## src/rtl/servo_pwm_decoder.sv

```systemverilog
// Servo PWM receive decoder: measures pulse width and frame period
// in microsecond ticks and reports position, strobes and link health.
module servo_pwm_decoder #(
  parameter int TICK_DIV    = 100,
  parameter int PW_MIN_US   = 500,
  parameter int PW_MAX_US   = 2500,
  parameter int PERIOD_US   = 20000,
  parameter int PERIOD_TOL  = 2000,
  parameter int LOCK_FRAMES = 3
) (
  input  logic        CLK,
  input  logic        RST,
  input  logic        PWM_IN,
  output logic [15:0] PULSE_US,
  output logic [11:0] POSITION,
  output logic        FRAME_VALID,
  output logic        FRAME_ERR,
  output logic        TIMEOUT,
  output logic        LOCKED
);

  localparam int PW = $clog2(TICK_DIV);
  localparam logic [PW-1:0] PRE_LAST = PW'(TICK_DIV - 1);
  localparam logic [15:0] W_MIN  = 16'(PW_MIN_US);
  localparam logic [15:0] W_MAX  = 16'(PW_MAX_US);
  localparam logic [15:0] PER_LO = 16'(PERIOD_US - PERIOD_TOL);
  localparam logic [15:0] PER_HI = 16'(PERIOD_US + PERIOD_TOL);
  localparam logic [2:0]  LOCK_N = 3'(LOCK_FRAMES);

  typedef enum logic [1:0] {
    S_WAIT,
    S_HIGH,
    S_LOW
  } state_t;

  state_t        state;
  logic          sync1;
  logic          sync2;
  logic          sync3;
  logic          rise_q;
  logic          fall_q;
  logic [PW-1:0] presc;
  logic          tick;
  logic [15:0]   hi_cnt;
  logic [15:0]   per_cnt;
  logic [15:0]   hi_next;
  logic [15:0]   per_next;
  logic [15:0]   width_q;
  logic [2:0]    good_cnt;
  logic [2:0]    good_next;
  logic          width_ok;
  logic          period_ok;
  logic          over;

  // Two-flop synchroniser plus one history flop; left unreset so a
  // reset taken mid-pulse does not fabricate an edge afterwards.
  always_ff @(posedge CLK) begin
    sync1 <= PWM_IN;
    sync2 <= sync1;
    sync3 <= sync2;
  end

  // Registered edge strobes; both edges see the same delay.
  always_ff @(posedge CLK) begin
    if (RST) begin
      rise_q <= 1'b0;
      fall_q <= 1'b0;
    end else begin
      rise_q <= sync2 & ~sync3;
      fall_q <= ~sync2 & sync3;
    end
  end

  // Microsecond prescaler, realigned to every rising edge.
  always_ff @(posedge CLK) begin
    if (RST || rise_q) begin
      presc <= '0;
    end else if (presc == PRE_LAST) begin
      presc <= '0;
    end else begin
      presc <= presc + 1'b1;
    end
  end

  assign tick = (presc == PRE_LAST);

  // Next counter values include the tick of the current cycle so the
  // edge cycle itself is counted: width = floor(cycles/TICK_DIV).
  always_comb begin
    hi_next  = hi_cnt;
    per_next = per_cnt;
    if (hi_cnt != 16'hFFFF) begin
      hi_next = hi_cnt + 16'(tick);
    end
    if (per_cnt != 16'hFFFF) begin
      per_next = per_cnt + 16'(tick);
    end
  end

  assign width_ok  = (width_q >= W_MIN) && (width_q <= W_MAX);
  assign period_ok = (per_next >= PER_LO) && (per_next <= PER_HI);
  assign over      = (per_cnt > PER_HI);
  assign good_next = (good_cnt >= LOCK_N) ? LOCK_N : good_cnt + 3'd1;

  // Frame FSM with registered results, strobes and health flags.
  always_ff @(posedge CLK) begin
    if (RST) begin
      state       <= S_WAIT;
      hi_cnt      <= '0;
      per_cnt     <= '0;
      width_q     <= '0;
      good_cnt    <= '0;
      PULSE_US    <= '0;
      POSITION    <= '0;
      FRAME_VALID <= 1'b0;
      FRAME_ERR   <= 1'b0;
      TIMEOUT     <= 1'b0;
      LOCKED      <= 1'b0;
    end else begin
      FRAME_VALID <= 1'b0;
      FRAME_ERR   <= 1'b0;
      unique case (state)
        S_WAIT: begin
          if (rise_q) begin
            hi_cnt  <= '0;
            per_cnt <= '0;
            TIMEOUT <= 1'b0;
            state   <= S_HIGH;
          end
        end
        S_HIGH: begin
          if (over) begin
            TIMEOUT  <= 1'b1;
            LOCKED   <= 1'b0;
            good_cnt <= '0;
            state    <= S_WAIT;
          end else begin
            hi_cnt  <= hi_next;
            per_cnt <= per_next;
            if (fall_q) begin
              width_q <= hi_next;
              state   <= S_LOW;
            end
          end
        end
        S_LOW: begin
          if (over) begin
            TIMEOUT  <= 1'b1;
            LOCKED   <= 1'b0;
            good_cnt <= '0;
            state    <= S_WAIT;
          end else if (rise_q) begin
            if (width_ok && period_ok) begin
              PULSE_US    <= width_q;
              POSITION    <= 12'(width_q - W_MIN);
              FRAME_VALID <= 1'b1;
              good_cnt    <= good_next;
              LOCKED      <= (good_next == LOCK_N);
            end else begin
              FRAME_ERR <= 1'b1;
              good_cnt  <= '0;
              LOCKED    <= 1'b0;
            end
            hi_cnt  <= '0;
            per_cnt <= '0;
            state   <= S_HIGH;
          end else begin
            per_cnt <= per_next;
          end
        end
        default: begin
          state <= S_WAIT;
        end
      endcase
    end
  end

endmodule
```

## config.mk

```make
export PLATFORM = asap7
export DESIGN_NAME = servo_pwm_decoder
export DESIGN_NICKNAME = d
export VERILOG_FILES = /design/src/rtl/servo_pwm_decoder.sv
export SDC_FILE = /design/constraint.sdc
export NUM_CORES = 1
export LEC_CHECK = 0
export ABC_AREA = 0
export BUFFER_PORTS_ARGS = -buffer_cell BUFx2_ASAP7_75t_R
export CORE_MARGIN = 1
export CORE_UTILIZATION = 50
export CORNER = WC
export CTS_BUF_LIST = BUFx4_ASAP7_75t_R
export DETAILED_ROUTE_END_ITERATION = 8
export PLACE_DENSITY = 0.67
export SLEW_MARGIN = 0
export SYNTH_ARGS = -nofsm -noshare
export SYNTH_HDL_FRONTEND = slang
export SYNTH_SLANG_ARGS = --single-unit
```

## constraint.sdc

```tcl
# times in ps, capacitances in fF
create_clock -name CLK -period 1082 [get_ports CLK]
set_input_delay 108.2 -clock CLK [delete_from_list [all_inputs] [get_ports CLK]]
set_output_delay 108.2 -clock CLK [all_outputs]
set_load 10 [all_outputs]
```

==> results.md, run 1 <==
- DRC errors left: 0
- Clock power frac: 34.0%
- Internal: 0.00009996 W
- Die width: 14.24 um
- Most frequent cell after synthesis: DFFHQNx1
- Hpwl dp: 922 um
- GP Congestion: 0.5434
- FILL cells: 763
- Simple-gate share of the synthesized area: 25.08%
- Grt M2 use: 20.17%
- Final period util: 77.53%
- Post-layout minimum cycle time: 838.9 ps
- H-tree levels: 3
- All-Layer GR Usage: 8.179%
- Fmax achieved: 1192 MHz
- Final WS setup: 243.1 ps
- Actual slew at the worst max-slew pin: 235.0 ps
- Area Growth Syn to Fin: 4.596%
- CP Cell Sequence: OR5x1, OR4x1, NAND3x2, NOR2x1, AO21x1, AND3x1, OAI21x1, BUFx2, AOI211x1
- Critical Path AT: 931 ps
- Comb power frac: 6.4%
- Root buffer cell: BUFx4
- Family with the most delay on the worst path: simple AND/OR/NAND/NOR gates
- Critical path endpoint category: flop
- Setup TNS: 0 ps
- Switching share of power: 26.55%
- Global-route wire length before repair: 2122 um
- Seq cells post-synth: 94
- Largest family of logic cells by synthesized area: compound AO/OA/AOI/OAI gates
- Post-Syn Nets: 596
- Crit path buf inv count: 1
- VDD IR max: 0.0006570 V
- Post-synthesis compound-gate area fraction: 25.37%
- Synth cell types: 36
- Routed WL: 1295 um
- Number of global-route vias before repair: 4442
- Clk slew on worst S/H paths: 48 ps
- Seq/Total Area, Yosys: 36.61%
- Die area: 202.7 um^2
- IO Count: 35
- M3 global-route usage: 15.50%
- Via count: 4954
- Final setup vio count: 0
- Synth Cell Area: 74.87 um^2
- CTS tree: done
- Pin count of the biggest net entering global routing: 27
- TritonCTS Sinks: 94
- Clk Latency, worst-skew pair: 99 ps
- M4 Resource Use GR: 2.137%
- Cells after synthesis: 593
- DR iter-0 viols: 158
- Share of cells above drive strength 1: 30.03%
- Max Cap Viol: 0
- Grt ovf: 0
- GRT busiest layer: M2
- Post-synth top flop: DFFHQNx1
- Asr flop ratio synth: 0%
- Final count of hold timing violations: 0
- DR pass1 iterations: 4
- Hold Crit Class: input pin to flop
- Largest area contributor in the netlist: DFFHQNx1
- Non-filler cells, final: 686
- IO buf count: 34
- NumNets Final: 594
- Area contributors post-synth: DFFHQNx1 37%, OA211x2 5.9%, AOI211x1 4.9%
- Worst setup path class: flop to flop
- Crit path max fanout: 24
- Relative slew slack: 26.56%
- Cell area power density: 1756 nW/um^2
- Max clock buf depth: 2
- Leakage Power: 1039 nW
- Post-placement cell count: 669
- Die Y: 14.24 um
- Routed Antenna Nets: 0
- DR vias/cell: 7.222
- Part of the power in registers: 59.6%
- Top-area cell type share of the netlist area: 36.61%
- Num CTS Buffers: 9
- Slowest cell on the critical path: OAI21x1
- Routed len/inst: 1.888 um
- Outcome: finished clean
- Core area: 148.3 um^2
- CP startpoint kind: flop
- Synth warnings: 1
- Worst Skew: 8.892 ps
- Unrepaired setup endpoints after global routing: no
- Mean Syn Cell Area: 0.1263 um^2
- Adder-Cell Fraction of Synth Area: 0%
- Pre-CTS setup slack: 263.0 ps
- Post-synthesis xor/xnor area fraction: 3.252%
- Row cnt: 45
- Critical Path Max Stage Delay: 130 ps
- # diodes: 0
- Pins Over Slew Limit: 0
- Sw power: 0.00003651 W
- Initial Util: 50.49%
- Most frequent cells after synthesis: 94 x DFFHQNx1, 73 x INVx1, 46 x BUFx2
- Required @ worst endpoint: 1174 ps
==> cell usage in the layout (no fill, tap or decap), types with 5 or more instances in the layout <==
cell type	n
AOI21x1	14
XOR2x2	7
OR2x2	16
OAI22x1	5
AND2x2	17
BUFx2	38
OA211x2	38
NAND2x1	38
INVx1	72
OAI21x1	13
AND5x1	6
AND4x1	5
OA21x2	28
NOR2x1	33
AND3x1	29
DFFHQNx1	94
BUFx4	10
AOI211x1	21
OR4x1	13
AND3x2	5
XNOR2x2	6
OR3x1	31
AO21x1	32
==> layer usage <==
| metal | wire length, um | up-vias |
|---|---|---|
| M7 | 0 | - |
| M6 | 0 | 0 |
| M5 | 22 | 0 |
| M4 | 91 | 25 |
| M3 | 617 | 186 |
| M2 | 564 | 2722 |
| M1 | - | 2021 |
==> kinds of logic after synthesis <==
family	Yosys count
simple gates	201
compound gates	159
buf+inv	124
flops	94
xor+xnor	15
==> worst reg2reg max path, stage by stage, from the launching register on <==
cell and delay, ps:
DFFHQNx1 129, OR5x1 95, OR4x1 105, NAND3x2 68
NOR2x1 27, AO21x1 39, AND3x1 95, OAI21x1 132
BUFx2 97, AOI211x1 45
==> registers in the layout (all words and copies together), names as in the netlist <==
register / flops
good_cnt: 2
per_cnt: 16
fall_q: 1
FRAME_VALID: 1
sync2: 1
rise_q: 1
TIMEOUT: 1
state: 2
presc: 7
LOCKED: 1
hi_cnt: 16
PULSE_US: 16
sync3: 1
width_q: 16
sync1: 1
FRAME_ERR: 1
POSITION: 10
==> power by group through the flow <==
stage / combinational (W) / clock [W] / sequential, W
finish: 0.00000883 / 0.0000467 / 0.0000820
detailed placement: 0.00000885 / 0 / 0.0000855
global placement: 0.00000885 / 0 / 0.0000855
global route: 0.00000930 / 0.0000503 / 0.0000820
CTS: 0.00000887 / 0.0000475 / 0.0000820
floorplan: 0.00000839 / 0 / 0.0000854
==> layout make-up <==
type / instances / area [um^2] / area share [%]
clock inverter: 6 / 1.064 / 1.359
tap: 90 / 2.624 / 3.351
multi-input combinational: 375 / 40.21 / 51.35
sequential: 94 / 27.41 / 35.00
timing repair buffer: 38 / 2.770 / 3.538
inverter: 73 / 3.208 / 4.096
clock buffer: 10 / 1.021 / 1.303
==> metrics by stage <==
stage / instance area [um^2] / hold slack, ps / total power [W] / utilization, %
after floorplan: 74.87 / 62.64 / 0.00009382 / -
after global placement: 76.15 / 63.48 / 0.00009438 / 51.36
after detailed placement: 76.15 / 64.38 / 0.00009439 / 51.36
after CTS: 78.24 / 2.883 / 0.0001383 / 52.76
after global routing: 78.31 / 21.81 / 0.0001416 / 52.81
final: 78.31 / 30.98 / 0.0001375 / 52.81
==> timing repair <==
| action | in CTS | in global routing |
|---|---|---|
| endpoints found under the hold margin | 0 | 1 |
| gates resized for setup | 0 | 0 |
| setup buffers | 0 | 0 |
| hold buffers | 0 | 1 |
==> path summary, 6_finish.rpt <==
check | start | endpoint | slack [ps] | depth (start not counted)
min reg2reg | sync1 | sync2 | 63 | 1
min | PWM_IN | sync1 | 31 | 2
max | per_cnt[15] | PULSE_US[10] | 243 | 9
max reg2reg | per_cnt[15] | PULSE_US[10] | 243 | 9
Note: power is estimated with default switching activity, not from simulation.
==> run 2, diff against run 1 <==
--- a/config.mk
+++ b/config.mk
@@ -5,14 +5,14 @@
 export SDC_FILE = /design/constraint.sdc
 export NUM_CORES = 1
 export LEC_CHECK = 0
-export ABC_AREA = 0
+export ABC_AREA = 1
 export BUFFER_PORTS_ARGS = -buffer_cell BUFx2_ASAP7_75t_R
 export CORE_MARGIN = 1
 export CORE_UTILIZATION = 50
 export CORNER = WC
 export CTS_BUF_LIST = BUFx4_ASAP7_75t_R
 export DETAILED_ROUTE_END_ITERATION = 8
-export PLACE_DENSITY = 0.67
+export PLACE_DENSITY = 0.66
 export SLEW_MARGIN = 0
 export SYNTH_ARGS = -nofsm -noshare
 export SYNTH_HDL_FRONTEND = slang
==> constraint.sdc (replaced) <==
# times in ps, capacitances in fF
create_clock -name CLK -period 850 [get_ports CLK]
set_input_delay 85 -clock CLK [delete_from_list [all_inputs] [get_ports CLK]]
set_output_delay 85 -clock CLK [all_outputs]
set_load 10 [all_outputs]
==> run 2 against run 1 <==
Sequential power grew 33%. Non-clock buffer count grew 1. Sequential share of layout area shrank 3.7 points. Maximum frequency grew 15%. Setup slack lost 120 ps. Critical path depth grew 6. Critical path type unchanged. Highest routed layer unchanged. Clock-buffer cell count shrank 1. First-iteration DRC count shrank 40%. Clock skew shrank 0.68 ps. Combinational power grew to 2.5 times the previous value. Utilization grew 1.2 points. Synthesized area grew 10%.
==> results.md, run 2 <==
- Synth cell types: 34
- Min Hold Slack: 11.74 ps
- IO buf count: 34
- Number of global-route vias before repair: 4878
- Hold Crit Class: input pin to flop
- Most frequent cells in the layout: 109 x INVx1, 94 x DFFHQNx1, 69 x NOR2x1
- All-Layer GR Usage: 7.528%
- TritonCTS Sinks: 94
- M4 routed WL: 74 um
- Final setup vio count: 0
- Max clock buf depth: 2
- DR vias/cell: 6.487
- Leakage Power: 1131 nW
- DRC errors left: 0
- Routed WL: 1316 um
- IO Count: 35
- Die width: 14.85 um
- Fmax achieved: 1369 MHz
- Root buffer cell: BUFx4
- Post-CTS Repair Setup Buffers: 0
- Highest metal used: M5
- CP startpoint kind: flop
- Routed len/inst: 1.672 um
- FILL cells: 858
- Relative slew slack: 25.90%
- Row cnt: 47
- Core area: 162.4 um^2
- Most frequent cells after synthesis: 110 x INVx1, 94 x DFFHQNx1, 69 x NOR2x1
- Top-area cell type share of the netlist area: 33.22%
- Die area: 220.4 um^2
- Pre-CTS setup slack: 125.9 ps
- Synth Cell Area: 82.52 um^2
- CTS tree: done
- FF+latch area: 27.41 um^2
- Final count of hold timing violations: 0
- Cts repair resizes: 0
- Area contributors post-synth: DFFHQNx1 33%, NOR2x1 7.3%, INVx1 5.8%
- Post-Syn Nets: 673
- M2 Wirelength: 593 um
- Initial Util: 50.81%
- VDD IR max: 0.0007473 V
- GP Congestion: 0.5295
- Mean Syn Cell Area: 0.1232 um^2
- NumNets Final: 691
- Clk slew on worst S/H paths: 44 ps
- Seq cells post-synth: 94
- Most common cell after layout, fill and taps aside: INVx1
- Multi-input gate area: 47.47 um^2
- Pins Over Slew Limit: 0
- Critical Path AT: 807 ps
- Share of cells above drive strength 1: 29.00%
- Critical path endpoint category: flop
- Unrepaired setup endpoints after global routing: no
- Outcome: finished clean
- Crit path max fanout: 33
- Setup TNS: 0 ps
- Post-layout minimum cycle time: 730.2 ps
- Seq/Total Area, Yosys: 33.22%
- Worst setup path class: flop to flop
- Max Cap Viol: 0
- Largest area contributor in the netlist: DFFHQNx1
- Asr flop ratio synth: 0%
- Cell area power density: 2160 nW/um^2
- Post-synth top flop: DFFHQNx1
- M3 wire len: 626 um
- DR iter-0 viols: 95
- H-tree levels: 3
- Synth warnings: 1
- Cells after synthesis: 670
- Via count: 5105
- Area Growth Syn to Fin: 6.254%
- Global-route wire length before repair: 2212 um
- Hpwl dp: 987.5 um
- Final period util: 85.91%
- Routed Antenna Nets: 0
- Num CTS Buffers: 9
- # diodes: 0
- Grt ovf: 0
- Final WS setup: 119.8 ps
- Clk Latency, worst-skew pair: 99 ps
- Most frequent cell after synthesis: INVx1
- Worst Skew: 8.212 ps
- Required @ worst endpoint: 927 ps
- Pin count of the biggest net entering global routing: 50
- CTS Hold Bufs: 1
- DR pass1 iterations: 2
- Die Y: 14.85 um
- Actual slew at the worst max-slew pin: 237.1 ps
- Power Total: 0.0001894 W
## run 2: final timing paths
| kind | start | cells past startpoint | endpoint | slack [ps] |
|---|---|---|---|---|
| worst max-delay path | per_cnt[10] | 15 | PULSE_US[7] | 120 |
| worst min-delay path | PWM_IN | 2 | sync1 | 12 |
| worst max register to register | per_cnt[10] | 15 | PULSE_US[7] | 120 |
| worst min register to register | sync1 | 1 | sync2 | 63 |
## run 2: kinds of logic after synthesis
family	count (synthesis)	share of synthesized area, %
simple gates	250	31.89
compound gates	158	20.97
buf+inv	144	9.258
flops	94	33.22
xor+xnor	24	4.664
## run 2: critical path: stages (launching register included)
cell and delay [ps]:
DFFHQNx1 131, NOR2x2 48, NAND2x1 40, NOR2x2 30, NAND2x2 49, NAND2x1 42
INVx2 25, AOI21x1 20, NOR2x1 33, NAND2x1 23, NOR3x1 26, OAI21x1 31
NAND3x2 73, BUFx6f 76, OAI21x1 33, NOR2x2 20
## run 2: stage by stage
stage / cell area [um^2] / std cells / utilization, %
detailed placement: 85.42 / 770 / 52.60
finish: 87.68 / 787 / 53.99
global route: 87.68 / 787 / 53.99
floorplan: 82.52 / 670 / -
CTS: 87.68 / 787 / 53.99
global placement: 85.42 / 770 / 52.60
## run 2: final cells by class
| class | instances | area share [%] |
|---|---|---|
| Multi-Input combinational cell | 432 | 54.14 |
| Tap cell | 94 | 3.126 |
| Clock inverter | 7 | 1.447 |
| Inverter | 112 | 5.653 |
| Sequential cell | 94 | 31.26 |
| Clock buffer | 9 | 1.048 |
| Timing Repair Buffer | 39 | 3.326 |
## run 2: where the power goes
| part | internal [W] | switching, W | leakage, nW |
|---|---|---|---|
| combinational | 0.00000853 | 0.0000129 | 863 |
| clock | 0.0000191 | 0.0000385 | 26.1 |
| sequential | 0.000106 | 0.00000311 | 242 |
| total | 0.000134 | 0.0000545 | 1130 |
## run 2: routing by layer
layer | vias up | global-route usage [%]
M1 | 2158 | -
M3 | 157 | 14.43
M2 | 2765 | 18.48
M6 | 0 | 0
M4 | 25 | 1.727
M7 | - | 0
M5 | 0 | 2.000
==> run 3, diff against run 2 <==
--- a/config.mk
+++ b/config.mk
@@ -7,6 +7,7 @@
 export LEC_CHECK = 0
 export ABC_AREA = 1
 export BUFFER_PORTS_ARGS = -buffer_cell BUFx2_ASAP7_75t_R
+export CORE_ASPECT_RATIO = 1.75
 export CORE_MARGIN = 1
 export CORE_UTILIZATION = 50
 export CORNER = WC
==> run 3 against run 2 <==
Clock skew is 0.47 ps higher. Cell area up 0.45%. Via count grew 0.78%. Critical path depth fell by 1. Sequential power about the same. Final cell count up 4.2%. Maximum frequency is 3.0% lower. First-iteration DRC count decreased by 19%. Critical path type unchanged. Critical endpoint is now POSITION[10].
==> results.md, run 3 (synthesized netlist as in run 2, its figures left out) <==
- Outcome: finished clean
- Routed Antenna Nets: 0
- Row cnt: 62
- Cell count of the worst reg-to-reg path: 14
- Max clock buf depth: 2
- Global-route wire length before repair: 2433 um
- Relative slew slack: 15.39%
- Pin count of the biggest net entering global routing: 57
- Worst Skew: 8.686 ps
- DR pass1 iterations: 3
- Unrepaired setup endpoints after global routing: no
- CP startpoint kind: flop
- NumNets Final: 694
- Critical Path AT: 828 ps
- Fmax achieved: 1328 MHz
- All-Layer GR Usage: 8.465%
- Internal: 0.0001334 W
- Switching share of power: 28.74%
- Num CTS Buffers: 9
- Final period util: 88.60%
- IO buf count: 34
- Worst setup path class: flop to flop
- Die Y: 18.99 um
- Grt ovf: 0
- Setup TNS: 0 ps
- Sw power: 0.00005427 W
- Non-Filler Cell Area, Final: 88.08 um^2
- Beginning of the worst register-to-register path: per_cnt[3]
- Util after Layout: 54.43%
- Via count: 5145
- Required @ worst endpoint: 925 ps
- Cell area power density: 2144 nW/um^2
- Clk Latency, worst-skew pair: 99 ps
- Most frequent cells in the layout: 109 x INVx1, 94 x DFFHQNx1, 69 x NOR2x1
- Worst R2R Setup Slack: 97 ps
- DR vias/cell: 6.274
- TritonCTS Sinks: 94
- Final count of hold timing violations: 0
- Post-layout minimum cycle time: 753.1 ps
- Worst Hold Path EP: sync1
- Die width: 11.71 um
- Critical path endpoint category: flop
- Area Growth Syn to Fin: 6.731%
- Root buffer cell: BUFx4
- H-tree levels: 3
- Pre-CTS setup slack: 102.3 ps
- Most common cell after layout, fill and taps aside: INVx1
- Crit path from: per_cnt[3]
- Leakage Power: 1131 nW
- Number of global-route vias before repair: 5247
- DR iter-0 viols: 77
- Min-delay src: PWM_IN
- Share of cells above drive strength 1: 29.31%
- Routed WL: 1477 um
- VDD IR max: 0.0008437 V
- Final WS setup: 96.86 ps
- Crit path max fanout: 25
- Initial Util: 51.00%
- Part of the power in registers: 57.9%
- Hpwl dp: 1150 um
- Pins Over Slew Limit: 0
- Max Cap Viol: 0
- Core area: 161.8 um^2
- CTS tree: done
- Post-placement cell count: 803
- GP Congestion: 0.5745
- Final setup vio count: 0
- Routed len/inst: 1.801 um
- RR Endpoint: POSITION[10]
- # diodes: 0
- Comb power frac: 12.3%
- Hold Crit Class: input pin to flop
- Clock power frac: 29.8%
- Placed cell area: 86.46 um^2
- Actual slew at the worst max-slew pin: 270.7 ps
- Die area: 222.4 um^2
- IO Count: 35
- Non-filler cells, final: 820
- DRC errors left: 0
- Hold depth: 2
- Clk slew on worst S/H paths: 45 ps
[run 3: changes by cell type in the layout (fill, tap and decap cells not counted), sizes merged]
cell     change
BUF          +3
CKINVDC      -3
INV          +3
[run 3: metal layers]
layer | wire length (um) | track usage [%] | vias to the layer above
M5 | 32 | 2.336 | 0
M3 | 920 | 21.66 | 121
M7 | 0 | 0 | -
M6 | 0 | 0 | 0
M2 | 469 | 14.58 | 2834
M4 | 54 | 1.484 | 26
M1 | - | - | 2164
[run 3: repair_timing]
| action | in CTS | in global routing |
|---|---|---|
| setup buffers | 0 | 0 |
| hold buffers | 1 | 0 |
| endpoints found under the hold margin | 1 | 0 |
| resized for setup | 0 | 0 |
[run 3: power groups by stage]
stage	Combinational, W	Clock (W)	Sequential, W
after global routing	0.0000243	0.0000605	0.000110
after global placement	0.0000229	0	0.000114
final	0.0000232	0.0000563	0.000109
after floorplan	0.0000207	0	0.000113
after detailed placement	0.0000231	0	0.000114
after CTS	0.0000232	0.0000575	0.000109
[run 3: area by class of cell]
type                            instances  area [um^2]
Sequential cell                        94        27.41
Clock inverter                          7       0.6269
Clock buffer                            9       0.9185
Tap cell                              124        3.616
Fill cell                             905        73.73
Timing Repair Buffer                   42        3.076
Multi-Input combinational cell        432        47.47
Inverter                              112        4.957
[run 3: worst max-delay path: stages (launching register included)]
cell and delay (ps):
DFFHQNx1 113, NOR2x1 54, NAND2x1 37, NOR2x2 26, NAND2x2 34, NAND3x2 51
NOR3x2 47, AOI21x1 45, INVx2 28, AOI21x1 23, AOI21x1 35, NAND3x2 93
BUFx2 88, OAI21x1 26, NOR2x1 22
[run 3: worst max-delay path by stage]
stage              endpoint  depth (start not counted)
4_1_cts        POSITION[10]                         14
3_5_place_dp   POSITION[10]                         14
3_3_place_gp   PULSE_US[12]                         13
6_report       POSITION[10]                         14
5_1_grt        POSITION[10]                         14
2_1_floorplan   POSITION[2]                         14
[run 3: stage by stage]
step           hold slack, ps  total power, W
5_1_grt                 2.476       0.0001944
4_1_cts                 6.331       0.0001901
6_report                10.10       0.0001888
3_3_place_gp            64.37       0.0001367
2_1_floorplan           62.64       0.0001341
3_5_place_dp            65.70       0.0001369
